File: src/rtl/channel_frontend.sv
// rtl/channel_frontend.sv - A/B parallel channel frontend: sync, tag filter, outbound regs, driver sequencing, parity
// Purpose: turns the active-low A-side receiver lines into active-high B-side
//   signals, glitch-filters inbound tags, registers the outbound bus/tags, and
//   sequences the line-driver enable. Inbound parity is checked with a saturating counter.
// Ports:
//   clk, reset_n                     clock, asynchronous active-low reset
//   enable, wrap_test, clear_errors  frontend enable, forced driver request, error clear
//   a_bus_in_n/_parity_n, a_tag_in_n A-side inbound pins (active-low)
//   b_bus_in/_parity, b_tag_in       B-side inbound (active-high, tags filtered)
//   b_bus_out/_parity, b_tag_out     B-side outbound from the protocol engine
//   a_bus_out/_parity, a_tag_out     A-side outbound, registered
//   driver_enable                    line-driver enable after the turn-on delay
//   parity_error, error_count        bad-parity pulse and saturating count
module channel_frontend #(
  parameter int DATA_WIDTH    = 8,
  parameter int SYNC_STAGES   = 2,
  parameter int FILTER_CYCLES = 3,
  parameter int DRIVER_DELAY  = 4
) (
  input  logic                  clk,
  input  logic                  reset_n,
  input  logic                  enable,
  input  logic                  wrap_test,
  input  logic                  clear_errors,
  input  logic [DATA_WIDTH-1:0] a_bus_in_n,
  input  logic                  a_bus_in_parity_n,
  input  logic [9:0]            a_tag_in_n,
  output logic [DATA_WIDTH-1:0] b_bus_in,
  output logic                  b_bus_in_parity,
  output logic [9:0]            b_tag_in,
  input  logic [DATA_WIDTH-1:0] b_bus_out,
  input  logic                  b_bus_out_parity,
  input  logic [11:0]           b_tag_out,
  output logic [DATA_WIDTH-1:0] a_bus_out,
  output logic                  a_bus_out_parity,
  output logic [11:0]           a_tag_out,
  output logic                  driver_enable,
  output logic                  parity_error,
  output logic [7:0]            error_count
);

  localparam int IW  = DATA_WIDTH + 11;
  localparam int FCW = $clog2(FILTER_CYCLES + 1);
  localparam int DCW = $clog2(DRIVER_DELAY + 1);
  localparam logic [FCW-1:0] FILT_LAST = FCW'(FILTER_CYCLES - 1);
  localparam logic [DCW-1:0] DLY_LAST  = DCW'(DRIVER_DELAY - 1);

  typedef enum logic [1:0] {ST_OFF, ST_DELAY, ST_ON} drv_state_e;

  // Inbound synchroniser: {tags, parity, bus}, idle level is all-ones.
  logic [IW-1:0]         sync_q [SYNC_STAGES];
  logic [IW-1:0]         synced;
  logic [DATA_WIDTH:0]   s_bus;
  logic [9:0]            s_tag;

  always_ff @(posedge clk or negedge reset_n) begin
    if (!reset_n) begin
      for (int i = 0; i < SYNC_STAGES; i++) sync_q[i] <= '1;
    end else begin
      sync_q[0] <= {a_tag_in_n, a_bus_in_parity_n, a_bus_in_n};
      for (int i = 1; i < SYNC_STAGES; i++) sync_q[i] <= sync_q[i-1];
    end
  end

  assign synced = sync_q[SYNC_STAGES-1];
  assign s_bus  = synced[DATA_WIDTH:0];
  assign s_tag  = synced[IW-1:DATA_WIDTH+1];

  // Tag filter, kept in the active-low pin polarity. The flip happens on the
  // edge the counter would reach FILTER_CYCLES, so it never holds that value.
  logic [9:0]     filt_q, filt_d;
  logic [FCW-1:0] fcnt_q [10];
  logic [FCW-1:0] fcnt_d [10];

  always_comb begin
    filt_d = filt_q;
    for (int i = 0; i < 10; i++) begin
      fcnt_d[i] = '0;
      if (s_tag[i] != filt_q[i]) begin
        if (fcnt_q[i] == FILT_LAST) begin
          filt_d[i] = ~filt_q[i];
        end else begin
          fcnt_d[i] = fcnt_q[i] + FCW'(1);
        end
      end
    end
  end

  // Registered datapath and parity checker.
  logic [DATA_WIDTH:0] bus_in_q, bus_in_d;
  logic [9:0]          tag_in_q, tag_in_d;
  logic [DATA_WIDTH:0] bus_out_q, bus_out_d;
  logic [11:0]         tag_out_q, tag_out_d;
  logic [1:0]          tag_prev_q;
  logic                perr_q, perr_d;
  logic [7:0]          ecnt_q, ecnt_d;
  logic                svc_rise;

  always_comb begin
    bus_in_d  = enable ? ~s_bus : '0;
    // Select bypass: with the frontend disabled, select-in follows select-out.
    tag_in_d  = enable ? ~filt_q : {7'b0, 1'b0, tag_out_q[2], 1'b0};
    bus_out_d = enable ? {b_bus_out_parity, b_bus_out} : '0;
    // Bit 11 is reserved and always driven low.
    tag_out_d = enable ? (b_tag_out & 12'h7FF) : '0;

    // Service-in or data-in rising: the bus has already been stable for the
    // filter window, so the currently registered bus is the sample to check.
    svc_rise  = enable & (|(tag_in_q[6:5] & ~tag_prev_q));
    perr_d    = svc_rise & ~(^bus_in_q);

    ecnt_d = ecnt_q;
    if (clear_errors) begin
      ecnt_d = '0;
    end else if (perr_d && (ecnt_q != 8'hFF)) begin
      ecnt_d = ecnt_q + 8'd1;
    end
  end

  // Driver sequencing.
  drv_state_e     state_q, state_d;
  logic [DCW-1:0] dcnt_q, dcnt_d;
  logic           drv_q, drv_d;
  logic           req;

  assign req = enable & (tag_out_q[0] | wrap_test);

  always_comb begin
    state_d = state_q;
    dcnt_d  = dcnt_q;
    case (state_q)
      ST_OFF: begin
        dcnt_d = '0;
        if (req) state_d = ST_DELAY;
      end
      ST_DELAY: begin
        if (!req) begin
          state_d = ST_OFF;
        end else if (dcnt_q == DLY_LAST) begin
          state_d = ST_ON;
        end else begin
          dcnt_d = dcnt_q + DCW'(1);
        end
      end
      ST_ON: begin
        if (!req) state_d = ST_OFF;
      end
      default: state_d = ST_OFF;
    endcase
    // Gated by req so a dropped request clears the driver on the same edge
    // that takes the FSM out of ON.
    drv_d = (state_q == ST_ON) & req;
  end

  always_ff @(posedge clk or negedge reset_n) begin
    if (!reset_n) begin
      filt_q     <= '1;
      for (int i = 0; i < 10; i++) fcnt_q[i] <= '0;
      bus_in_q   <= '0;
      tag_in_q   <= '0;
      bus_out_q  <= '0;
      tag_out_q  <= '0;
      tag_prev_q <= '0;
      perr_q     <= 1'b0;
      ecnt_q     <= '0;
      state_q    <= ST_OFF;
      dcnt_q     <= '0;
      drv_q      <= 1'b0;
    end else begin
      filt_q     <= filt_d;
      for (int i = 0; i < 10; i++) fcnt_q[i] <= fcnt_d[i];
      bus_in_q   <= bus_in_d;
      tag_in_q   <= tag_in_d;
      bus_out_q  <= bus_out_d;
      tag_out_q  <= tag_out_d;
      tag_prev_q <= tag_in_q[6:5];
      perr_q     <= perr_d;
      ecnt_q     <= ecnt_d;
      state_q    <= state_d;
      dcnt_q     <= dcnt_d;
      drv_q      <= drv_d;
    end
  end

  assign b_bus_in         = bus_in_q[DATA_WIDTH-1:0];
  assign b_bus_in_parity  = bus_in_q[DATA_WIDTH];
  assign b_tag_in         = tag_in_q;
  assign a_bus_out        = bus_out_q[DATA_WIDTH-1:0];
  assign a_bus_out_parity = bus_out_q[DATA_WIDTH];
  assign a_tag_out        = tag_out_q;
  assign driver_enable    = drv_q;
  assign parity_error     = perr_q;
  assign error_count      = ecnt_q;

endmodule

File: config.mk
export PLATFORM = ihp-sg13g2
export DESIGN_NAME = channel_frontend
export DESIGN_NICKNAME = d
export VERILOG_FILES = /design/src/rtl/channel_frontend.sv
export SDC_FILE = /design/constraint.sdc
export NUM_CORES = 1
export LEC_CHECK = 0
export ABC_AREA = 1
export BUFFER_PORTS_ARGS = -buffer_cell sg13g2_buf_2
export CAP_MARGIN = 20
export CORE_MARGIN = 18
export CORE_UTILIZATION = 50
export DETAILED_ROUTE_END_ITERATION = 8
export HOLD_SLACK_MARGIN = 0.1
export PLACE_DENSITY = 0.85
export SLEW_MARGIN = 25
export SYNTH_ARGS = -nofsm -noshare
export SYNTH_HDL_FRONTEND = slang
export SYNTH_SLANG_ARGS = --single-unit
File: constraint.sdc
create_clock -name clk -period 1.75 [get_ports clk]
set_clock_uncertainty 0.2 [all_clocks]
set_input_delay 0.35 -clock clk [delete_from_list [all_inputs] [get_ports clk]]
set_output_delay 0.35 -clock clk [all_outputs]
set_load 0.02 [all_outputs]
==> run metrics, run 1 <==
status=finished, violations left; failing checks=fanout limit; non-filler cells, final=690; Leakage Power=approximately 360 nW; maxcap violations=0; Clock Tree Root=buf_4; initial DRC count=~240; Die ar.=between 20000 and 30000 µm²; RePlAce Congestion=0.478; final slew viol count=0; Setup crit start=error_count[0]; Placed Cells=520; Sw Share=0.184; Clk pwr share=0.267; global route total overflow=0; CP Class=register to register; Metal3 usage=0.101; port bufs=a little over 90; Syn Inst Count=approximately 400; via count=3625; worst path cell trace=nand2_2, nor2b_2, nand2_2, nor2b_2, nand2_2, nor2b_2, nand2_2, nand3_1, buf_1, nand3_1, nand2_1; CTS tree=built; grt Metal4 use=0; switching power=1.50 mW; ranking of synthesized cells by area=dfrbpq_1 73%, nand2_1 6.9%, inv_1 5.9%; cell area after synthesis=about 8300 µm²; min-delay worst type=register to register; first-pass GRT wire length=25300 µm; CP endpoint=error_count[3]; Worst Path Required=roughly 1900 ps; sequential power share=0.575; PwrDens=between 600 and 700 nW/µm²; Metal2 wire length=roughly 10000 µm; share of cells above drive strength 1=0.223; worst r2r dst=error_count[3]; post-synthesis area per instance=20.5 µm²; Worst R2R Path Depth=11; Die Width=165 µm; H-tree Lvls=5; Tightest Pin Transition=around 240 ps; Final Hold Fails=0; Int Pwr=between 6 and 7 mW; largest net degree at the start of global routing=17; CTS clock-pin slew for the worst setup and hold paths=~40 ps; num rows=33; RR Startpoint=error_count[0]; Yosys top cell area share=0.733; Crit path top cell by count=nand2_2; register-to-register setup slack=about 220 ps; Critical Path Source Type=register; # setup viols final=0; library cells used by synthesis=23; initial antenna violation count=0; Slew headroom=0.903; # DRC=0; unrepaired setup endpoints after global routing=false; worst-skew pair later-pin latency=430 ps; antenna-violating nets left=0; Core Area=16000 µm²; Metal4 routed wirelength=494 µm; flops & latches, synth=roughly 120; most common cell after layout, fill and taps aside=dfrbpq_1; Worst EP arrival=roughly 1600 ps; Antenna diodes=0; Fmax achieved=~660 MHz; WL/cell=between 20 and 25 µm; layout net count=733; # IOs=95; combinational power share=0.158; number of global-route vias before repair=3598; GRT busiest layer=Metal2; Starting Density=0.518; crit path time final=~1500 ps; Yosys warnings=1; Metal2 GRT Util=0.252; Tot GR Track Use=0.0839; top cell type by total area after synthesis=dfrbpq_1; CP endpoint kind=register; Peak VDD IR=7.70 mV; CP Max Fanout=6; syn nets=450; placed wire-length estimate=about 9500 µm; clock buffer depth=3; slowest stage delay, CP=between 200 and 250 ps; Num CTS Buffers=49; max-fanout violation count=1; tap cells=0; drt first pass iters=4; share of the yosys chip area belonging to registers=0.733; vias per inst=between 5 and 6; final setup TNS=0 ps; Vert. Die Dim=roughly 160 µm; Layout area overhead=45.5%; Total Wirelength=between 15000 and 20000 µm; fillers=around 600; Final Cycle Share=0.872; ys flop type=dfrbpq_1; critical path's slowest cell=dfrbpq_1; # clock sinks=around 120; commonest cells after routing, fill and taps aside=124 x dfrbpq_1, 115 x dlygate4sd3_1, 95 x buf_2, 94 x inv_1, 79 x nand2_1; Metal3 WL=5710 µm
## synthesized netlist by cell type (5+ instances only)
master    number
buf_1          6
nor3_1         7
nand3_1       10
nor4_1        20
a21oi_1        8
mux2_1         9
inv_1         90
dfrbpq_1     124
nand2_1       79
nor2_1        26
nand2_2        5
## through the flow
stage | util | area [µm²] | total power, mW | worst slack (ps) | hold WS [ps]
floorplan | - | 8290 | 5.13 | 406 | -16.4
global placement | 0.581 | 9280 | 5.36 | 282 | -16.4
detailed placement | 0.581 | 9290 | 5.44 | 193 | -15.8
CTS | 0.753 | 12000 | 8.09 | 186 | 97.7
global route | 0.754 | 12100 | 8.45 | 117 | 116
finish | 0.754 | 12100 | 8.13 | 224 | 93.4
## worst max-delay path: cells and delay by family, from the launching register on
kind	cells	cell delay [ps]
buf+inv	1	150
simple gates	10	830
flops	1	240
## cell type report
type                    count  area (µm²)  share of cell area
flip-flops and latches    124        6070               0.504
repair buffers            240        2970               0.247
multi-input cells         181        1630               0.135
clock buffers              49         856              0.0710
inverters                  91         497              0.0412
clock inverters             4        21.8             0.00181
tie cells                   1        7.26            0.000602
## routing by layer
layer   vias up  share of wire
Metal5        -              0
Metal4        0          0.030
Metal3       92           0.35
Metal2     1634           0.62
Metal1     1899              -
## flip-flops by register name, summed over array words and instances (netlist names)
signal	flops
synced	19
parity_error	1
b_tag_in	10
a_tag_out	11
sync_q	19
bus_in_q	9
tag_prev_q	2
driver_enable	1
dcnt_q	3
error_count	8
filt_q	10
state_q	2
bus_out_q	9
fcnt_q	20
## cell families after synthesis
kind of cell,Yosys count,share of synthesized area
flops,124,0.733
mux,9,0.0197
other cells,1,0.000876
compound gates,11,0.0127
buf+inv,99,0.0698
xor+xnor,6,0.0105
simple gates,155,0.153
## worst min-delay path by stage
stage,slack [ps],cells past startpoint,to,from
3_5_place_dp,-20,0,synced[0],sync_q[19]
3_3_place_gp,-20,0,synced[12],sync_q[31]
5_1_grt,120,2,b_tag_in[7],filt_q[7]
6_report,90,2,b_tag_in[7],filt_q[7]
4_1_cts,100,2,b_tag_in[7],filt_q[7]
2_1_floorplan,-20,0,synced[0],sync_q[19]
## what timing repair did
action / in CTS / in global routing
setup buffers: 0 / 2
hold endpoints to repair: 100 / 0
endpoints found under the setup margin: 0 / 2
hold buffers: 115 / 0
resized for setup: 0 / 0
## power by group through the flow
stage,registers [mW],clock network (mW),logic [mW]
after floorplan,4.71,0,0.415
after global placement,4.68,0,0.680
after detailed placement,4.71,0,0.735
after CTS,4.66,2.17,1.26
after global routing,4.71,2.34,1.39
final,4.67,2.17,1.28
Note: power is estimated with default switching activity, not from simulation.
==> inputs of run 2 (changes only) <==
==> constraint.sdc (replaced) <==
create_clock -name clk -period 1.75 [get_ports clk]
set_clock_uncertainty 0.2 [all_clocks]
set_input_delay 0.0875 -clock clk [delete_from_list [all_inputs] [get_ports clk]]
set_output_delay 0.0875 -clock clk [all_outputs]
set_load 0.02 [all_outputs]
==> run 2 against run 1 <==
  * Cell area grew 4.5%
  * Wire length up 11%
  * Setup slack got worse by 130 ps
  * Register-to-register slack worse by 50 ps
  * Critical endpoint is now a_tag_out[0]
  * The run still ends with fanout limit unresolved
  * Non-clock buffer count is 33 higher
  * Hold slack worse by 11 ps
  * First-iteration DRC count fell by 14%
  * Cell count is 4.8% higher
  * Critical path type is now input port to register
  * Power down 1.4%
==> run metrics, run 2 (same netlist as run 1, synthesis figures left out) <==
register-to-register setup slack=170 ps; DP Worst Slack=roughly 260 ps; # setup viols final=0; first-pass GRT wire length=25900 µm; CP Max Fanout=1; # DRC=0; worst-skew pair later-pin latency=430 ps; vias per inst=around 5.3; H-tree Lvls=5; Slew headroom=0.904; drt first pass iters=4; unrepaired setup endpoints after global routing=false; initial antenna violation count=0; crit path time final=1650 ps; CP Class=input port to register; Fmax achieved=between 600 and 700 MHz; Antenna diodes=0; Starting Density=0.518; tap cells=0; area of the multi-input gates=around 1600 µm²; register area=slightly above 6000 µm²; Metal2 GRT Util=0.257; Largest register FFs=20; clock buffer depth=3; Num CTS Buffers=49; initial DRC count=about 200; Metal2 wire length=roughly 11000 µm; worst path cell trace=dlygate4sd3_1, buf_2, dlygate4sd3_1, nand2_1, dlygate4sd3_1, inv_1, dlygate4sd3_1; Worst EP arrival=1760 ps; Metal3 WL=just over 6000 µm; WL/cell=about 25 µm; Crit path top cell by count=dlygate4sd3_1; grt Metal4 use=0.000847; CP endpoint=a_tag_out[0]; Peak VDD IR=approximately 9.0 mV; placed wire-length estimate=9580 µm; Core Area=around 16000 µm²; via count=around 3900; Setup crit start=b_tag_out[0]; slowest stage delay, CP=between 300 and 400 ps; Total Wirelength=18200 µm; RePlAce Congestion=0.478; min-delay worst type=register to register; PwrDens=636 nW/µm²; PostCTS Resize Cnt=0; number of global-route vias before repair=between 3000 and 4000; Die Width=between 150 and 200 µm; final setup TNS=0 ps; Metal3 usage=0.104; Worst Path Required=approximately 1900 ps; port bufs=around 90; GRT busiest layer=Metal2; Crit. path cell count=7; CTS clock-pin slew for the worst setup and hold paths=about 40 ps; Metal4 routed wirelength=740 µm; global route total overflow=0; status=finished, violations left; CTS tree=built; fin worst setup slack=just under 100 ps; Worst R2R Path Depth=10; commonest cells after routing, fill and taps aside=151 x dlygate4sd3_1, 124 x dfrbpq_1, 94 x inv_1, 92 x buf_2, 79 x nand2_1; critical path's slowest cell=dlygate4sd3_1; Crit path buffers/inverters=6; Final Hold Fails=0; fillers=~570; Vert. Die Dim=approximately 160 µm; Reg with most FFs=fcnt_q; Layout area overhead=52.1%; CP endpoint kind=register; maxcap violations=0; Top delay family on crit path=buffers and inverters; Hold WS=a little over 80 ps; worst r2r dst=error_count[7]; antenna-violating nets left=0; final slew viol count=0; max-fanout violation count=1; failing checks=fanout limit; Leakage Power=approximately 340 nW; Tightest Pin Transition=approximately 240 ps; # IOs=95; num rows=33; # clock sinks=~120; RR Startpoint=bus_in_q[0]; Tot GR Track Use=0.0860; largest net degree at the start of global routing=17; Critical Path Source Type=input port; most common cell after layout, fill and taps aside=dlygate4sd3_1; share of cells above drive strength 1=0.207; Final Cycle Share=0.944; Die ar.=between 20000 and 30000 µm²; Clock Tree Root=buf_4; layout net count=roughly 770
[run 2: changes by cell type in the layout (fill, tap and decap cells not counted)]
cell / change
dlygate4sd3_1: +36
buf_2: -3
buf_8: -1
buf_1: +1
[run 2: how the worst min path moves through the flow]
| stage | startpoint | end | depth (start not counted) |
|---|---|---|---|
| 2_1_floorplan | a_bus_in_n[0] | sync_q[19] | 1 |
| 3_3_place_gp | sync_q[30] | synced[11] | 0 |
| 3_5_place_dp | sync_q[24] | synced[5] | 0 |
| 4_1_cts | sync_q[19] | synced[0] | 0 |
| 5_1_grt | synced[4] | bus_in_q[4] | 2 |
| 6_report | fcnt_q[19] | fcnt_q[19] | 1 |
[run 2: layer usage]
layer	up-vias	share of wire
Metal2	1768	0.62
Metal3	127	0.34
Metal4	0	0.041
Metal1	1970	-
Metal5	-	0
[run 2: what timing repair did]
item,4_1_cts,5_1_grt
hold buffers,115,36
setup buffers,0,0
hold endpoints to repair,149,34
[run 2: power breakdown]
part	internal (mW)	switching (mW)	total, mW
registers	4.47	0.213	4.68
logic	0.649	0.475	1.12
clock network	1.36	0.844	2.21
[run 2: metrics by stage]
stage	instances	total power [mW]	instance area [µm²]	util
floorplan	405	5.13	8290	-
global placement	519	5.36	9260	0.579
detailed placement	519	5.44	9260	0.579
CTS	687	7.76	12000	0.752
global route	723	8.33	12600	0.788
finish	723	8.01	12600	0.788
[run 2: cell type report]
type	count	area share
Clock inverter	4	0.00173
Inverter	91	0.0394
Multi-Input combinational cell	181	0.129
Clock buffer	49	0.0680
Timing Repair Buffer	273	0.279
Tie cell	1	0.000576
Sequential cell	124	0.482
==> inputs of run 3 (changes only) <==
--- a/config.mk
+++ b/config.mk
@@ -10,9 +10,10 @@
 export CAP_MARGIN = 20
 export CORE_MARGIN = 18
 export CORE_UTILIZATION = 50
+export CTS_CLUSTER_SIZE = 4
 export DETAILED_ROUTE_END_ITERATION = 8
 export HOLD_SLACK_MARGIN = 0.1
-export PLACE_DENSITY = 0.85
+export PLACE_DENSITY = 0.75
 export SLEW_MARGIN = 25
 export SYNTH_ARGS = -nofsm -noshare
 export SYNTH_HDL_FRONTEND = slang
==> run 3 against run 2 <==
  * Combinational power about the same
  * Flip-flop and latch count is the same
  * Wire length fell by 4.8%
  * Utilization decreased by 0.42 points
  * First-iteration DRC count up 43%
  * Sequential power about the same
  * Maximum frequency rose by 3.7%
  * Non-clock buffer count down 6
  * Register-to-register slack about the same
  * Cell area fell by 0.53%
  * Critical path depth did not move
  * The run ends with hold timing, fanout limit unresolved
==> run metrics, run 3 (same netlist as run 1, synthesis figures left out) <==
status=finished, violations left; failing checks=hold timing, fanout limit; Clock Tree Root=buf_4; tap cells=0; Vert. Die Dim=around 160 µm; unrepaired setup endpoints after global routing=false; # IOs=95; clock buffer depth=3; Die Width=165 µm; largest net degree at the start of global routing=17; maxcap violations=0; Hold WS=-10.3 ps; min-delay worst type=register to register; WL/cell=around 24 µm; CP Max Fanout=1; PwrDens=636 nW/µm²; vias per inst=approximately 5.3; placed wire-length estimate=between 9000 and 10000 µm; register-to-register setup slack=between 150 and 200 ps; Leakage Power=347 nW; share of cells above drive strength 1=0.212; H-tree Lvls=5; Total Wirelength=between 15000 and 20000 µm; crit path time final=1590 ps; Hold EP=synced[5]; # DRC=0; Layout area overhead=51.2%; fin worst setup slack=about 160 ps; num rows=33; # setup viols final=0; # clock sinks=between 100 and 150; Metal2 GRT Util=0.242; Antenna diodes=0; layout net count=760; first-pass GRT wire length=approximately 26000 µm; RePlAce Congestion=around 0.47; hold_sp=sync_q[24]; most common cell after layout, fill and taps aside=dlygate4sd3_1; RR Startpoint=error_count[0]; Hold Crit Depth=0; Die ar.=27100 µm²; post-CTS setup buffer count=0; initial DRC count=roughly 290; Final Cycle Share=0.911; antenna-violating nets left=0; Starting Density=0.518; worst r2r dst=error_count[7]; Fmax achieved=between 600 and 700 MHz; Worst R2R Path Depth=9; Slew headroom=0.892; Num CTS Buffers=49; port bufs=92; CP Class=input port to register; Worst EP arrival=1690 ps; DP Worst Slack=between 200 and 300 ps; worst-skew pair later-pin latency=approximately 420 ps; fin util=0.784; Peak VDD IR=5.34 mV; Largest register FFs=20; commonest cells after routing, fill and taps aside=148 x dlygate4sd3_1, 124 x dfrbpq_1, 94 x inv_1, 94 x buf_2, 79 x nand2_1; Reg with most FFs=fcnt_q; Core Area=between 15000 and 20000 µm²; drt first pass iters=4; Worst Path Required=between 1500 and 2000 ps; via count=3803; CTS tree=built; Critical Path Source Type=input port; hold_buf cts=115; Tot GR Track Use=0.0842; Tightest Pin Transition=270 ps; number of global-route vias before repair=between 3000 and 4000; global route total overflow=0; PostCTS Resize Cnt=0; Metal3 usage=0.107; Final Hold Fails=2; grt Metal4 use=0.00440; final setup TNS=0 ps; initial antenna violation count=0; max-fanout violation count=1; final slew viol count=0; CP endpoint kind=register; CTS clock-pin slew for the worst setup and hold paths=around 40 ps; GRT busiest layer=Metal2
run 3: area by class of cell:
type / count / area [µm²]
sequential: 124 / 6070
timing repair buffer: 267 / 3450
fill: 559 / 3450
multi-input combinational: 181 / 1630
clock buffer: 49 / 856
inverter: 91 / 497
clock inverter: 4 / 21.8
tie: 1 / 7.26
run 3: power breakdown:
group	switching (mW)	internal, mW	total [mW]
Clock	0.820	1.36	2.18
Sequential	0.203	4.47	4.67
Combinational	0.474	0.646	1.12
Total	1.50	6.48	7.98
run 3: critical path, cell delays in order:
cell and delay [ps]:
dlygate4sd3_1 360, buf_2 80, dlygate4sd3_1 370, nand2_1 40, dlygate4sd3_1 360, inv_1 30, dlygate4sd3_1 370
run 3: per-stage QoR:
step	power (mW)	cell area [µm²]	instances
finish	7.98	12500	717
global route	8.29	12500	717
CTS	7.73	12000	684
detailed placement	5.44	9240	516
global placement	5.36	9240	516
floorplan	5.13	8290	405
run 3: per-layer routing:
layer / wire, µm / share of wire
Metal2: 10400 / 0.60
Metal3: 5970 / 0.34
Metal4: 885 / 0.051
Metal5: 9 / 0.00052
run 3: how the worst max path moves through the flow:
stage | startpoint | to | slack [ps] | cells after the start
6_report | b_tag_out[0] | a_tag_out[0] | 160 | 7
5_1_grt | bus_in_q[0] | error_count[2] | 60 | 11
4_1_cts | b_tag_out[0] | a_tag_out[0] | 190 | 7
3_5_place_dp | bus_in_q[0] | error_count[2] | 270 | 11
3_3_place_gp | bus_in_q[0] | error_count[3] | 310 | 11
2_1_floorplan | error_count[0] | error_count[0] | 410 | 12
